[src/rtl/rx_cmd_parser_if.sv]
// rx_cmd_parser_if: RX bit stream in, decoded command strobes out.
// The RX demodulator side is master; the parser is slave.
interface rx_cmd_parser_if;
   logic        bitin;
   logic        bitclk;
   logic        frame_reset;
   logic        cmd_valid;
   logic [2:0]  cmd_code;
   logic [15:0] payload;
   logic        crc_ok;
   logic        cmd_err;

   modport master (
      output bitin, bitclk, frame_reset,
      input  cmd_valid, cmd_code, payload, crc_ok, cmd_err
   );

   modport slave (
      input  bitin, bitclk, frame_reset,
      output cmd_valid, cmd_code, payload, crc_ok, cmd_err
   );
endinterface

[src/rtl/rx_cmd_parser.sv]
// rx_cmd_parser: frames Gen2 RX bits into commands, checks CRC-5/CRC-16.
// Define REQRN_EN to decode ReqRN and build the CRC-16 checker.
module rx_cmd_parser #(
   parameter logic [4:0]  CRC5_PRESET   = 5'b01001,
   parameter logic [15:0] CRC16_PRESET  = 16'hFFFF,
   parameter logic [15:0] CRC16_RESIDUE = 16'h1D0F
) (
   input logic            clk,
   input logic            reset,
   rx_cmd_parser_if.slave bus
);

   localparam logic [2:0] S_IDLE = 3'd0;
   localparam logic [2:0] S_PAY  = 3'd1;
   localparam logic [2:0] S_CRC  = 3'd2;
   localparam logic [2:0] S_DONE = 3'd3;
   localparam logic [2:0] S_IGN  = 3'd4;

   localparam logic [2:0] C_QREP  = 3'd0;
   localparam logic [2:0] C_ACK   = 3'd1;
   localparam logic [2:0] C_QUERY = 3'd2;
   localparam logic [2:0] C_QADJ  = 3'd3;
   localparam logic [2:0] C_NAK   = 3'd5;
`ifdef REQRN_EN
   localparam logic [2:0] C_REQRN = 3'd4;
`endif

   logic [2:0]  state;
   logic        bitclk_d;
   logic [5:0]  cnt;
   logic [5:0]  total;
   logic [4:0]  pcnt;
   logic [4:0]  plen;
   logic [6:0]  opc;
   logic [15:0] sr;
   logic [2:0]  code;
   logic [4:0]  crc5;

   logic        valid_q;
   logic        err_q;
   logic        crc_ok_q;
   logic [2:0]  code_q;
   logic [15:0] pay_q;

   logic        ev;
   logic        b;
   logic        active;
   logic [5:0]  cnt_n;
   logic [7:0]  opc_n;
   logic [4:0]  crc5_n;
   logic [4:0]  pcnt_n;
   logic [15:0] sr_n;
   logic        shift_en;
   logic        fin;
   logic        crc_ok_n;
   logic        dec_hit;
   logic        dec_err;
   logic [2:0]  dec_code;
   logic [4:0]  dec_plen;
   logic [5:0]  dec_total;
   logic [2:0]  code_c;
   logic [5:0]  total_c;

   assign b        = bus.bitin;
   assign ev       = bus.bitclk & ~bitclk_d;
   assign active   = (state == S_IDLE) || (state == S_PAY) || (state == S_CRC);
   assign cnt_n    = (&cnt) ? cnt : cnt + 6'd1;
   assign opc_n    = {opc, b};
   assign crc5_n   = {crc5[3:0], 1'b0} ^ ({5{b ^ crc5[4]}} & 5'b01001);
   assign shift_en = (state == S_PAY) && (pcnt < plen);
   assign sr_n     = shift_en ? {sr[14:0], b} : sr;
   assign pcnt_n   = shift_en ? pcnt + 5'd1 : pcnt;
   assign code_c   = (state == S_IDLE) ? dec_code : code;
   assign total_c  = (state == S_IDLE) ? dec_total : total;
   assign fin      = ev && active && ((state != S_IDLE) || dec_hit)
                     && (cnt_n == total_c);

`ifdef REQRN_EN
   logic [15:0] crc16;
   logic [15:0] crc16_n;

   assign crc16_n = {crc16[14:0], 1'b0} ^ ({16{b ^ crc16[15]}} & 16'h1021);

   always_ff @(posedge clk or negedge reset)
      if (!reset)
         crc16 <= CRC16_PRESET;
      else if (bus.frame_reset)
         crc16 <= CRC16_PRESET;
      else if (ev && active)
         crc16 <= crc16_n;
`else
   logic unused_crc16;
   assign unused_crc16 = ^{CRC16_PRESET, CRC16_RESIDUE};
`endif

   // Opcode tree: decided at 2, 4 or 8 received bits.
   always_comb begin
      dec_hit   = 1'b0;
      dec_err   = 1'b0;
      dec_code  = C_QREP;
      dec_plen  = 5'd0;
      dec_total = 6'd0;
      unique case (1'b1)
         (cnt_n == 6'd2) && !opc_n[1]: begin
            dec_hit   = 1'b1;
            dec_code  = opc_n[0] ? C_ACK : C_QREP;
            dec_plen  = opc_n[0] ? 5'd16 : 5'd2;
            dec_total = opc_n[0] ? 6'd18 : 6'd4;
         end
         (cnt_n == 6'd4) && (opc_n[3:2] == 2'b10): begin
            if (opc_n[1]) begin
               dec_err = 1'b1;
            end else begin
               dec_hit   = 1'b1;
               dec_code  = opc_n[0] ? C_QADJ : C_QUERY;
               dec_plen  = opc_n[0] ? 5'd5 : 5'd13;
               dec_total = opc_n[0] ? 6'd9 : 6'd22;
            end
         end
         (cnt_n == 6'd8): begin
            if (opc_n == 8'hC0) begin
               dec_hit   = 1'b1;
               dec_code  = C_NAK;
               dec_total = 6'd8;
`ifdef REQRN_EN
            end else if (opc_n == 8'hC1) begin
               dec_hit   = 1'b1;
               dec_code  = C_REQRN;
               dec_plen  = 5'd16;
               dec_total = 6'd40;
`endif
            end else begin
               dec_err = 1'b1;
            end
         end
         default: ;
      endcase
   end

   always_comb begin
      crc_ok_n = 1'b1;
      if (code_c == C_QUERY)
         crc_ok_n = (crc5_n == 5'd0);
`ifdef REQRN_EN
      if (code_c == C_REQRN)
         crc_ok_n = (crc16_n == CRC16_RESIDUE);
`endif
   end

   always_ff @(posedge clk or negedge reset) begin
      if (!reset) begin
         state    <= S_IDLE;
         bitclk_d <= 1'b0;
         cnt      <= 6'd0;
         total    <= 6'd0;
         pcnt     <= 5'd0;
         plen     <= 5'd0;
         opc      <= 7'd0;
         sr       <= 16'd0;
         code     <= 3'd0;
         crc5     <= CRC5_PRESET;
         valid_q  <= 1'b0;
         err_q    <= 1'b0;
         crc_ok_q <= 1'b0;
         code_q   <= 3'd0;
         pay_q    <= 16'd0;
      end else begin
         bitclk_d <= bus.bitclk;
         valid_q  <= 1'b0;
         err_q    <= 1'b0;
         // Abort beats everything, including a final-bit event.
         if (bus.frame_reset) begin
            state <= S_IDLE;
            cnt   <= 6'd0;
            pcnt  <= 5'd0;
            opc   <= 7'd0;
            sr    <= 16'd0;
            crc5  <= CRC5_PRESET;
         end else if (ev && active) begin
            cnt  <= cnt_n;
            crc5 <= crc5_n;
            sr   <= sr_n;
            pcnt <= pcnt_n;
            if (state == S_IDLE) begin
               opc <= opc_n[6:0];
               if (dec_hit) begin
                  code  <= dec_code;
                  plen  <= dec_plen;
                  total <= dec_total;
               end
            end
            if (fin) begin
               state    <= S_DONE;
               valid_q  <= 1'b1;
               code_q   <= code_c;
               pay_q    <= sr_n;
               crc_ok_q <= crc_ok_n;
            end else if ((state == S_IDLE) && dec_err) begin
               state <= S_IGN;
               err_q <= 1'b1;
            end else if ((state == S_IDLE) && dec_hit) begin
               state <= S_PAY;
            end else if (shift_en && (pcnt_n == plen)) begin
               state <= S_CRC;
            end
         end
      end
   end

   assign bus.cmd_valid = valid_q;
   assign bus.cmd_err   = err_q;
   assign bus.cmd_code  = code_q;
   assign bus.payload   = pay_q;
   assign bus.crc_ok    = crc_ok_q;

endmodule

[src/flat_wrapper.sv]
// flat-port wrapper written by rule: the top's interface ports become plain ports
module rx_cmd_parser_flat 
#(
   parameter logic [4:0]  CRC5_PRESET   = 5'b01001,
   parameter logic [15:0] CRC16_PRESET  = 16'hFFFF,
   parameter logic [15:0] CRC16_RESIDUE = 16'h1D0F
)
  (clk, reset, bus_bitin, bus_bitclk, bus_frame_reset, bus_cmd_valid, bus_cmd_code, bus_payload, bus_crc_ok, bus_cmd_err);
  rx_cmd_parser_if bus_i ();
  input logic clk;
  input logic reset;
  input wire logic [$bits(bus_i.bitin)-1:0] bus_bitin;
  input wire logic [$bits(bus_i.bitclk)-1:0] bus_bitclk;
  input wire logic [$bits(bus_i.frame_reset)-1:0] bus_frame_reset;
  output wire logic [$bits(bus_i.cmd_valid)-1:0] bus_cmd_valid;
  output wire logic [$bits(bus_i.cmd_code)-1:0] bus_cmd_code;
  output wire logic [$bits(bus_i.payload)-1:0] bus_payload;
  output wire logic [$bits(bus_i.crc_ok)-1:0] bus_crc_ok;
  output wire logic [$bits(bus_i.cmd_err)-1:0] bus_cmd_err;
  assign bus_i.bitin = bus_bitin;
  assign bus_i.bitclk = bus_bitclk;
  assign bus_i.frame_reset = bus_frame_reset;
  assign bus_cmd_valid = bus_i.cmd_valid;
  assign bus_cmd_code = bus_i.cmd_code;
  assign bus_payload = bus_i.payload;
  assign bus_crc_ok = bus_i.crc_ok;
  assign bus_cmd_err = bus_i.cmd_err;
  rx_cmd_parser #(.CRC5_PRESET(CRC5_PRESET), .CRC16_PRESET(CRC16_PRESET), .CRC16_RESIDUE(CRC16_RESIDUE)) u_core (.clk(clk), .reset(reset), .bus(bus_i));
endmodule
[config.mk]
export PLATFORM = ihp-sg13g2
export DESIGN_NAME = rx_cmd_parser_flat
export DESIGN_NICKNAME = d
export VERILOG_FILES = /design/src/rtl/rx_cmd_parser_if.sv /design/src/rtl/rx_cmd_parser.sv /design/src/flat_wrapper.sv
export SDC_FILE = /design/constraint.sdc
export NUM_CORES = 1
export LEC_CHECK = 0
export ABC_AREA = 0
export BUFFER_PORTS_ARGS = -buffer_cell sg13g2_buf_2
export CAP_MARGIN = 20
export CORE_ASPECT_RATIO = 2
export CORE_MARGIN = 25
export CORE_UTILIZATION = 35
export DETAILED_ROUTE_END_ITERATION = 7
export GPL_ROUTABILITY_DRIVEN = 0
export PLACE_DENSITY = 0.55
export SKIP_CTS_REPAIR_TIMING = 1
export SYNTH_ARGS = -nofsm -noshare
export SYNTH_HDL_FRONTEND = slang
export SYNTH_SLANG_ARGS = --single-unit
[constraint.sdc]
create_clock -name clk -period 2 [get_ports clk]
set_clock_uncertainty 0.2 [all_clocks]
set_input_delay 0.3 -clock clk [delete_from_list [all_inputs] [get_ports clk]]
set_output_delay 0.3 -clock clk [all_outputs]
set_load 0.03 [all_outputs]
==> impl_results.md, run 1 <==
* Slew HR at 0.8857
* Synth Area per Inst at 17.29 um^2
* Total track usage at 0.05173
* Worst-Margin Slew at 0.2866 ns
* Root buf cell: buf_8
* Period utilization at 0.9532
* Distinct cells, synth at 37
* Worst-Skew Late Latency at 0.30 ns
* Fmax at 0.5246 GHz
* WP data arrival at 1.88 ns
* Die H at 257.3 um
* Max-fanout violation count at 1
* Initial DRT Pass Iterations at 5
* Commonest non-fill, non-tap cell in the layout: dfrbpq_1
* Placeable Area at 0.02107 mm^2
* CTS Sinks at 75
* Routed wire length at 14.30 mm
* Worst path required time at 1.97 ns
* DR WL Metal4 at 961 um
* H-tree Lvls at 4
* Global route hottest layer: Metal2
* Port Buffers at 26
* Routed len/inst at 27.61 um
* Violated checks: fanout limit
* Fin util at 0.4126
* ANT nets after route at 0
* Metal3 Resource Use GR at 0.06235
* Grt ovf at 0
* Pwr Density at 476.7 mW/mm^2
* Die area at 0.03954 mm^2
* Initial cell density of the core at 0.3571
* Final min period at 1.906 ns
* Vias at 3369
* Metal4 global-route usage at 0.003946
* Worst setup EP type: flop
* Peak VDD IR at 5726 uV
* Std cell rows at 54
* Drt via density at 6.504
* Leakage at 824.4 nW
* Detailed-placement wirelength estimate at 11.13 mm
* Inserted Diodes at 0
* CTS tree: done
* Final Slew Violations at 0
* Syn nets at 440
* Hold_ws at 0.1071 ns
* Well Taps at 0
* DRC viols at 0
* Outcome: finished with violations
* Fin nets at 520
* Largest net degree at the start of global routing at 17
* Crit start category: flop
* Setup TNS at 0 ns
* # setup viols final at 0
* Finished Layout Cells at 518
* Placed cell count at 491
* Synth Warn # at 1
* Final hold viol count at 0
* Clock transition at the registers of the reported paths at 0.03 ns
* Syn Inst Count at 435
* IO Pins at 27
* Metal2 Routed Length at 8.382 mm
* Vias in the first global route at 3285
* Mapped Area at 0.007523 mm^2
* CTS max path bufs at 2
* Final Power at 0.004143 W
* Die width at 153.7 um
* First-pass GRT wire length at 22.41 mm
* Layout area overhead at 15.53%
* Max cap viols at 0
* TritonCTS buffer count at 17
* Initial antenna violation count at 0
* Worst-path fanout max at 8
* Seq/Total Area, Yosys at 0.4884
* Metal3 wire len at 4.956 mm
* Commonest cells after routing, fill and taps aside: 72 x dfrbpq_1, 59 x buf_1, 52 x nand2_1
* First DRT Iteration DRCs at 270
* FILL cells at 1291
* Metal2 Use GR at 0.1524
* Post-synthesis register bit count at 75
* Hold Path Class: reg -> reg
* Share of layout cells above drive strength 1 at 0.1371
* Kind of critical path: reg -> reg
==> power by group <==
part           switching (W)  internal [W]
combinational       0.000163      0.000117
sequential         0.0000309       0.00211
clock               0.000513       0.00120
==> final timing paths <==
kind | endpoint | start | cells after the start | slack, ns
max | u_core.bus.payload[8]$_DFFE_PN0P_ | u_core.cnt[4]$_DFFE_PN0P_ | 11 | 0.09
min | u_core.code[0]$_DFFE_PN0P_ | u_core.code[0]$_DFFE_PN0P_ | 2 | 0.11
max reg2reg | u_core.bus.payload[8]$_DFFE_PN0P_ | u_core.cnt[4]$_DFFE_PN0P_ | 11 | 0.09
min reg2reg | u_core.code[0]$_DFFE_PN0P_ | u_core.code[0]$_DFFE_PN0P_ | 2 | 0.11
max in group asynchronous | u_core.bus.payload[1]$_DFFE_PN0P_ | reset | 3 | 1.06
min in group asynchronous | u_core.cnt[4]$_DFFE_PN0P_ | reset | 2 | 0.18
==> stage by stage <==
stage	setup slack [ns]	cell area, um^2
2_1_floorplan	0.09006	7523
5_1_grt	-0.01288	8691
4_1_cts	0.03517	8624
6_report	0.09367	8691
3_3_place_gp	0.03725	7847
3_5_place_dp	0.005401	7847
==> area by class of cell <==
type                       instances  area (um^2)  share of cell area
sequential                        75         3680              0.4234
multi-input combinational        313         3337              0.3839
timing repair buffer              97        838.3             0.09645
clock buffer                      17        749.3             0.08622
inverter                          11        59.88            0.006889
clock inverter                     5        27.22            0.003132
==> Yosys cell counts (all sizes together) <==
library cell	instances	area [um^2]
o21ai	16	145.2
xnor2	4	58.06
and3	3	38.10
nand3b	2	25.40
nor2	33	239.5
and4	4	59.88
dlygate4sd2	1	14.52
or4	1	16.33
a22oi	1	10.85
nor3	13	132.5
nor2b	9	81.65
or3	2	25.40
a221oi	8	116.1
mux2	46	836.4
buf	35	451.8
nor4	4	65.32
xor2	2	29.03
nand2b	7	63.50
nand2	52	377.4
dfrbpq	75	3674
a21oi	51	468.1
nand4	7	76.20
nand3	28	254.0
inv	11	59.88
or2	6	58.06
a21o	5	63.50
and2	9	81.65
==> registers in the layout (all words and copies together) (netlist names) <==
signal and count:
u_core.bitclk_d 1, u_core.bus.cmd_code 3, u_core.bus.cmd_err 1, u_core.bus.cmd_valid 1
u_core.bus.crc_ok 1, u_core.bus.payload 16, u_core.cnt 6, u_core.code 2
u_core.crc5 5, u_core.opc 7, u_core.pcnt 5, u_core.plen 4
u_core.sr 16, u_core.state 3, u_core.total 4
==> worst max-delay path, stage by stage (launching register included) <==
cell and delay [ns]:
dfrbpq_2 0.21, nor4_2 0.19, buf_1 0.11, buf_1 0.07, and4_1 0.17, a21oi_1 0.09, a221oi_1 0.21, or3_1 0.15
nor4_2 0.04, buf_8 0.11, buf_8 0.09, mux2_1 0.13
==> routing by layer <==
metal / vias up / share of wire
Metal4: 0 / 0.067
Metal5: - / 0
Metal2: 1500 / 0.59
Metal3: 127 / 0.35
Metal1: 1742 / -
==> cells by family after synthesis <==
| group | Yosys count | synth area share |
|---|---|---|
| buf+inv | 47 | 0.06995 |
| compound gates | 81 | 0.1068 |
| flops | 75 | 0.4884 |
| xor+xnor | 6 | 0.01158 |
| mux | 46 | 0.1112 |
| simple gates | 180 | 0.2120 |
Power figures use the tool's default switching activity.
==> run 2, diff against run 1 <==
--- a/config.mk
+++ b/config.mk
@@ -5,7 +5,7 @@
 export SDC_FILE = /design/constraint.sdc
 export NUM_CORES = 1
 export LEC_CHECK = 0
-export ABC_AREA = 0
+export ABC_AREA = 1
 export BUFFER_PORTS_ARGS = -buffer_cell sg13g2_buf_2
 export CAP_MARGIN = 20
 export CORE_ASPECT_RATIO = 2
@@ -18,3 +18,4 @@
 export SYNTH_ARGS = -nofsm -noshare
 export SYNTH_HDL_FRONTEND = slang
 export SYNTH_SLANG_ARGS = --single-unit
+export TNS_END_PERCENT = 50
==> run 2 against run 1 <==
  * The flow finishes with violations (fanout limit, setup timing)
  * Global-route usage hardly changed
  * First-iteration DRC count decreased by 26%
  * Fmax shrank 4.9%
  * Count of clock-buffer cells in the layout stayed put
  * Largest power group unchanged
==> impl_results.md, run 2 <==
* Hold path startpoint: bus_frame_reset (was u_core.code[0]$_DFFE_PN0P_)
* Vias at 3616 (was 3369)
* Final min period at 2.005 ns (was 1.906 ns)
* Top cells by count, synth: 120 x nand2_1, 88 x inv_1, 87 x o21ai_1 (was 75 x dfrbpq_1, 52 x nand2_1, 50 x a21oi_1)
* Std cell rows at 53 (was 54)
* Top cells by area, synth: dfrbpq_1 51%, nand2_1 12%, o21ai_1 11%, inv_1 6.6%, nand3_1 3.5% (was dfrbpq_1 49%, mux2_1 11%, a21oi_1 6.0%, nand2_1 5.0%, nand3_1 3.4%)
* Crit start category: flop (unchanged)
* Syn nets at 513 (was 440)
* Inserted Diodes at 0 (unchanged)
* Fin nets at 619 (was 520)
* Fin util at 0.4347 (was 0.4126)
* # setup viols final at 1 (was 0)
* Worst setup EP type: flop (unchanged)
* Initial cell density of the core at 0.3580 (was 0.3571)
* Vias in the first global route at 3218 (was 3285)
* CTS max path bufs at 2 (unchanged)
* Die H at 253.3 um (was 257.3 um)
* RR Startpoint: u_core.cnt[4]$_DFFE_PN0P_ (unchanged)
* Outcome: finished with violations (unchanged)
* Worst r2r dst: u_core.bus.payload[12]$_DFFE_PN0P_ (was u_core.bus.payload[8]$_DFFE_PN0P_)
* CTS tree: done (unchanged)
* R2R cell count at 15 (was 11)
* Final Power at 0.004463 W (was 0.004143 W)
* First DRT Iteration DRCs at 201 (was 270)
* TritonCTS buffer count at 17 (unchanged)
* Period utilization at 1.002 (was 0.9532)
* Worst Slack Setup Final at -0.004682 ns (was 0.09367 ns)
* IO Pins at 27 (unchanged)
* Worst-path fanout max at 7 (was 8)
* Placeable Area at 0.02019 mm^2 (was 0.02107 mm^2)
* Die width at 151.6 um (was 153.7 um)
* Grt ovf at 0 (unchanged)
* Peak VDD IR at 6315 uV (was 5726 uV)
* Reg2reg setup slack at -0.005 ns (was 0.09 ns)
* Routed len/inst at 23.38 um (was 27.61 um)
* Kind of critical path: reg -> reg (unchanged)
* FILL cells at 1237 (was 1291)
* H-tree Lvls at 4 (unchanged)
* Root buf cell: buf_8 (unchanged)
* First-pass GRT wire length at 21.99 mm (was 22.41 mm)
* Routed wire length at 14.43 mm (was 14.30 mm)
* Synth top area share at 0.5082 (was 0.4884)
* WP data arrival at 1.96 ns (was 1.88 ns)
* Seq/Total Area, Yosys at 0.5082 (was 0.4884)
* Detailed-placement wirelength estimate at 11.23 mm (was 11.13 mm)
* ANT nets after route at 0 (unchanged)
* Syn Inst Count at 508 (was 435)
* DRC viols at 0 (unchanged)
* Synth Area per Inst at 14.23 um^2 (was 17.29 um^2)
* Die area at 0.03840 mm^2 (was 0.03954 mm^2)
* Crit path from: u_core.cnt[4]$_DFFE_PN0P_ (unchanged)
* Area of all placed cells without fillers at 0.008778 mm^2 (was 0.008691 mm^2)
* Largest family of logic cells by synthesized area: simple AND/OR/NAND/NOR gates (unchanged)
* Violated checks: fanout limit, setup timing (was fanout limit)
* Post-synthesis register bit count at 75 (unchanged)
* Simple-gate share of the synthesized area at 0.2484 (was 0.2120)
* Initial antenna violation count at 0 (unchanged)
* Yosys top cell by area: dfrbpq_1 (unchanged)
* Mapped Area at 0.007230 mm^2 (was 0.007523 mm^2)
* Final hold viol count at 0 (unchanged)
* Fmax at 0.4988 GHz (was 0.5246 GHz)
* Complex-gate fraction of the synthesized area at 0.1312 (was 0.1068)
* Largest net degree at the start of global routing at 17 (unchanged)
* Synth Warn # at 1 (unchanged)
* Port Buffers at 26 (unchanged)
* Xor and xnor area share after synthesis at 0.01004 (was 0.01158)
* Hold Path Class: in -> reg (was reg -> reg)
* Distinct cells, synth at 26 (was 37)
* Count leader, synth: nand2_1 (was dfrbpq_1)
* Drt via density at 5.861 (was 6.504)
* Total track usage at 0.05187 (was 0.05173)
* Pwr Density at 508.4 mW/mm^2 (was 476.7 mW/mm^2)
* Hold Path End: u_core.cnt[5]$_DFFE_PN0P_ (was u_core.code[0]$_DFFE_PN0P_)
* Worst-Skew Late Latency at 0.31 ns (was 0.30 ns)
* Hold Path Stages at 2 (unchanged)
* Layout area overhead at 21.41% (was 15.53%)
* Worst path required time at 1.96 ns (was 1.97 ns)
* Setup TNS at -0.004682 ns (was 0 ns)
* Unrepaired setup endpoints after global routing: true
* Placed inst area at 0.007693 mm^2 (was 0.007847 mm^2)
* Slew HR at 0.8896 (was 0.8857)
* CTS Sinks at 75 (unchanged)
* Share of layout cells above drive strength 1 at 0.1588 (was 0.1371)
* Final Slew Violations at 0 (unchanged)
* Max cap viols at 0 (unchanged)
* Leakage at 763.1 nW (was 824.4 nW)
* Commonest cells after routing, fill and taps aside: 115 x nand2_1, 92 x inv_1, 87 x o21ai_1 (was 72 x dfrbpq_1, 59 x buf_1, 52 x nand2_1)
* Top_reg_cell synth: dfrbpq_1 (unchanged)
* Max-fanout violation count at 1 (unchanged)
* Commonest non-fill, non-tap cell in the layout: nand2_1 (was dfrbpq_1)
* Clock transition at the registers of the reported paths at 0.03 ns (about the same)
* Mux cell area share after synthesis at 0 (was 0.1112)
* Initial DRT Pass Iterations at 4 (was 5)
* Worst-Margin Slew at 0.2769 ns (was 0.2866 ns)
* Well Taps at 0 (unchanged)
[run 2: cell types whose count changed after synthesis, sizes merged, moves of 8 or more]
cell	before	now
nand2	52	137
inv	11	89
o21ai	16	87
mux2	46	0
a21oi	51	14
buf	35	18
and2	9	0
a221oi	8	0
[run 2: where the power goes]
| part | total [W] | internal (W) | switching [W] |
|---|---|---|---|
| logic | 0.000498 | 0.000175 | 0.000323 |
| clock network | 0.00170 | 0.00120 | 0.000500 |
| registers | 0.00226 | 0.00221 | 0.0000520 |
[run 2: through the flow]
step | hold WS [ns] | setup WS, ns | cells
after floorplan | 0.06788 | 0.2142 | 508
after global placement | 0.08149 | 0.001192 | 567
after detailed placement | 0.08566 | -0.06918 | 567
after CTS | -0.1226 | -0.09498 | 589
after global routing | 0.02547 | -0.1243 | 617
final | 0.03061 | -0.004682 | 617
[run 2: area by class of cell]
class	count	area [um^2]	share of cell area
Inverter	89	499.0	0.05684
Timing Repair Buffer	105	952.6	0.1085
Multi-Input combinational cell	326	2870	0.3270
Clock buffer	17	749.3	0.08537
Sequential cell	75	3680	0.4192
Clock inverter	5	27.22	0.003100
[run 2: kinds of logic after synthesis]
| logic type | count (synthesis) |
|---|---|
| AND/OR/NAND/NOR | 217 |
| buffers and inverters | 107 |
| AO/OA/AOI/OAI | 104 |
| flip-flops | 75 |
| XOR/XNOR | 5 |
[run 2: how the worst max path moves through the flow]
stage	end	depth (start not counted)
6_report	u_core.bus.payload[12]$_DFFE_PN0P_	15
5_1_grt	u_core.bus.payload[12]$_DFFE_PN0P_	17
4_1_cts	u_core.state[0]$_DFFE_PN0P_	16
3_3_place_gp	u_core.state[0]$_DFFE_PN0P_	16
3_5_place_dp	u_core.state[0]$_DFFE_PN0P_	16
2_1_floorplan	u_core.bus.payload[10]$_DFFE_PN0P_	16
[run 2: worst max-delay path: stages, from the launching register on]
cell and delay, ns:
dfrbpq_1 0.22, inv_1 0.08, nand4_1 0.16, buf_1 0.12, nor2_2 0.09, nand3_1 0.14
buf_1 0.10, nor3_1 0.10, nor3_1 0.09, nor3_2 0.11, nand3_1 0.11, buf_4 0.11
inv_8 0.05, buf_1 0.10, nand2_2 0.05, o21ai_1 0.05
[run 2: metal layers]
layer | routed length (um) | global-route usage
Metal2 | 8660 | 0.1609
Metal3 | 4681 | 0.05893
Metal4 | 1084 | 0
Metal5 | 0 | 0
==> run 3, diff against run 2 <==
--- a/config.mk
+++ b/config.mk
@@ -10,10 +10,10 @@
 export CAP_MARGIN = 20
 export CORE_ASPECT_RATIO = 2
 export CORE_MARGIN = 25
-export CORE_UTILIZATION = 35
+export CORE_UTILIZATION = 54
 export DETAILED_ROUTE_END_ITERATION = 7
 export GPL_ROUTABILITY_DRIVEN = 0
-export PLACE_DENSITY = 0.55
+export PLACE_DENSITY = 0.79
 export SKIP_CTS_REPAIR_TIMING = 1
 export SYNTH_ARGS = -nofsm -noshare
 export SYNTH_HDL_FRONTEND = slang
==> run 3 against run 2 <==
  * The flow still finishes with violations (fanout limit, setup timing)
  * Clock power about the same
  * Sequential power about the same
  * Non-clock buffer count up 1
  * Die area down 27%
  * Utilization up 25 points
  * Critical path type unchanged
  * Cell area up 0.89%
  * Combinational power up 3%
==> impl_results.md, run 3 (synthesis results as in run 2) <==
* Worst-path fanout max at 8 (was 7)
* FILL cells at 606 (was 1237)
* Placeable Area at 0.01288 mm^2 (was 0.02019 mm^2)
* Initial antenna violation count at 0 (unchanged)
* Initial DRT Pass Iterations at 4 (unchanged)
* Pwr Density at 504.4 mW/mm^2 (was 508.4 mW/mm^2)
* Placed cell count at 567 (unchanged)
* Root buf cell: buf_8 (unchanged)
* Final Power at 0.004467 W (was 0.004463 W)
* Die width at 131.8 um (was 151.6 um)
* IO Pins at 27 (unchanged)
* Clock transition at the registers of the reported paths at 0.03 ns (about the same)
* Die area at 0.02816 mm^2 (was 0.03840 mm^2)
* Hold Path Class: in -> async (was in -> reg)
* DRC viols at 0 (unchanged)
* Worst path required time at 1.96 ns (about the same)
* Final Slew Violations at 0 (unchanged)
* Well Taps at 0 (unchanged)
* Detailed-placement wirelength estimate at 10.55 mm (was 11.23 mm)
* WP data arrival at 1.99 ns (was 1.96 ns)
* Routed len/inst at 23.26 um (was 23.38 um)
* First DRT Iteration DRCs at 354 (was 201)
* Layout area overhead at 22.48% (was 21.41%)
* Grt ovf at 0 (unchanged)
* Slew HR at 0.9086 (was 0.8896)
* Initial cell density of the core at 0.5614 (was 0.3580)
* Final hold viol count at 0 (unchanged)
* Port Buffers at 26 (unchanged)
* TritonCTS buffer count at 17 (unchanged)
* Hold_ws at 0.02621 ns (was 0.03061 ns)
* Inserted Diodes at 0 (unchanged)
* H-tree Lvls at 4 (unchanged)
* Total track usage at 0.06932 (was 0.05187)
* Worst-Margin Slew at 0.2291 ns (was 0.2769 ns)
* Finished Layout Cells at 618 (was 617)
* Std cell rows at 42 (was 53)
* # setup viols final at 6 (was 1)
* Final min period at 2.029 ns (was 2.005 ns)
* Fmax at 0.4928 GHz (was 0.4988 GHz)
* Period utilization at 1.015 (was 1.002)
* Max-fanout violation count at 1 (unchanged)
* CTS tree: done (unchanged)
* Outcome: finished with violations (unchanged)
* Commonest non-fill, non-tap cell in the layout: nand2_1 (unchanged)
* Leakage at 314.8 nW (was 763.1 nW)
* Kind of critical path: reg -> reg (unchanged)
* Worst-Skew Late Latency at 0.30 ns (was 0.31 ns)
* Peak VDD IR at 4662 uV (was 6315 uV)
* Violated checks: fanout limit, setup timing (unchanged)
* Worst Slack Setup Final at -0.02941 ns (was -0.004682 ns)
* Commonest cells after routing, fill and taps aside: 112 x nand2_1, 90 x inv_1, 87 x o21ai_1 (was 115 x nand2_1, 92 x inv_1, 87 x o21ai_1)
* Vias at 3751 (was 3616)
* Vias in the first global route at 3350 (was 3218)
* Routed wire length at 14.37 mm (was 14.43 mm)
* Share of layout cells above drive strength 1 at 0.1683 (was 0.1588)
* Fin util at 0.6877 (was 0.4347)
* Crit start category: flop (unchanged)
* CTS max path bufs at 2 (unchanged)
* CTS Sinks at 75 (unchanged)
* Drt via density at 6.070 (was 5.861)
* Multi-input logic area at 0.002894 mm^2 (was 0.002870 mm^2)
* Fin nets at 620 (was 619)
* Die H at 213.6 um (was 253.3 um)
* First-pass GRT wire length at 21.61 mm (was 21.99 mm)
* Worst setup EP type: flop (unchanged)
* ANT nets after route at 0 (unchanged)
* Largest net degree at the start of global routing at 17 (unchanged)
* Reg area at 0.003680 mm^2 (unchanged)
* Max cap viols at 0 (unchanged)
* Unrepaired setup endpoints after global routing: true (unchanged)
## run 3: cell count changes in the layout (fill, tap and decap cells not counted), moves of 2 or more
cell	previous run	this run
nor3_2	3	5
inv_1	92	90
nand2_2	22	25
inv_2	1	3
nor3_1	3	1
buf_2	34	29
buf_1	63	66
nand2_1	115	112
buf_4	1	3
## run 3: path summary, 6_finish.rpt
| check | cells past startpoint | endpoint | start | slack, ns |
|---|---|---|---|---|
| max | 19 | u_core.bus.payload[10]$_DFFE_PN0P_ | u_core.cnt[0]$_DFFE_PN0P_ | -0.03 |
| min | 1 | u_core.total[3]$_DFFE_PN0P_ | reset | 0.03 |
| max reg2reg | 19 | u_core.bus.payload[10]$_DFFE_PN0P_ | u_core.cnt[0]$_DFFE_PN0P_ | -0.03 |
| min reg2reg | 2 | u_core.bus.payload[14]$_DFFE_PN0P_ | u_core.bus.payload[14]$_DFFE_PN0P_ | 0.09 |
| max in group asynchronous | 3 | u_core.sr[10]$_DFFE_PN0P_ | reset | 1.05 |
| min in group clk | 2 | u_core.bus.payload[14]$_DFFE_PN0P_ | u_core.bus.payload[14]$_DFFE_PN0P_ | 0.09 |
## run 3: cell type report
type | count | area share
clock inverters | 5 | 0.003073
repair buffers | 106 | 0.1133
clock buffers | 17 | 0.08461
inverters | 89 | 0.05675
multi-input cells | 326 | 0.3268
flip-flops and latches | 75 | 0.4155
## run 3: worst max-delay path: stages (launching register included)
cell	delay (ns)
dfrbpq_2	0.21
nand2_2	0.07
xnor2_1	0.15
buf_1	0.10
inv_1	0.03
nand3_1	0.09
nor2b_2	0.09
nand2_1	0.09
nand3_1	0.08
nand2_1	0.07
nand2_1	0.09
nand2_2	0.07
nor3_2	0.10
nand3_1	0.08
buf_4	0.11
inv_8	0.04
buf_16	0.07
buf_16	0.07
nand2_2	0.04
o21ai_1	0.04
## run 3: metal layers
metal | track usage | routed length (um) | up-vias
Metal5 | 0 | 0 | -
Metal4 | 0.008042 | 1547 | 0
Metal3 | 0.07668 | 4659 | 208
Metal2 | 0.2104 | 8168 | 1663
Metal1 | - | - | 1880
## run 3: per-stage QoR
step | setup WS [ns] | instance area [um^2] | TNS (ns)
2_1_floorplan | 0.2142 | 7230 | 0
3_3_place_gp | -0.02097 | 7717 | -0.07404
3_5_place_dp | -0.1156 | 7717 | -1.640
4_1_cts | -0.1437 | 8493 | -2.393
5_1_grt | -0.1602 | 8856 | -2.847
6_report | -0.02941 | 8856 | -0.08213
## run 3: power breakdown
group          total (W)  switching, W  internal (W)
sequential       0.00226     0.0000541       0.00221
combinational   0.000512      0.000334      0.000178
clock            0.00169      0.000489       0.00120
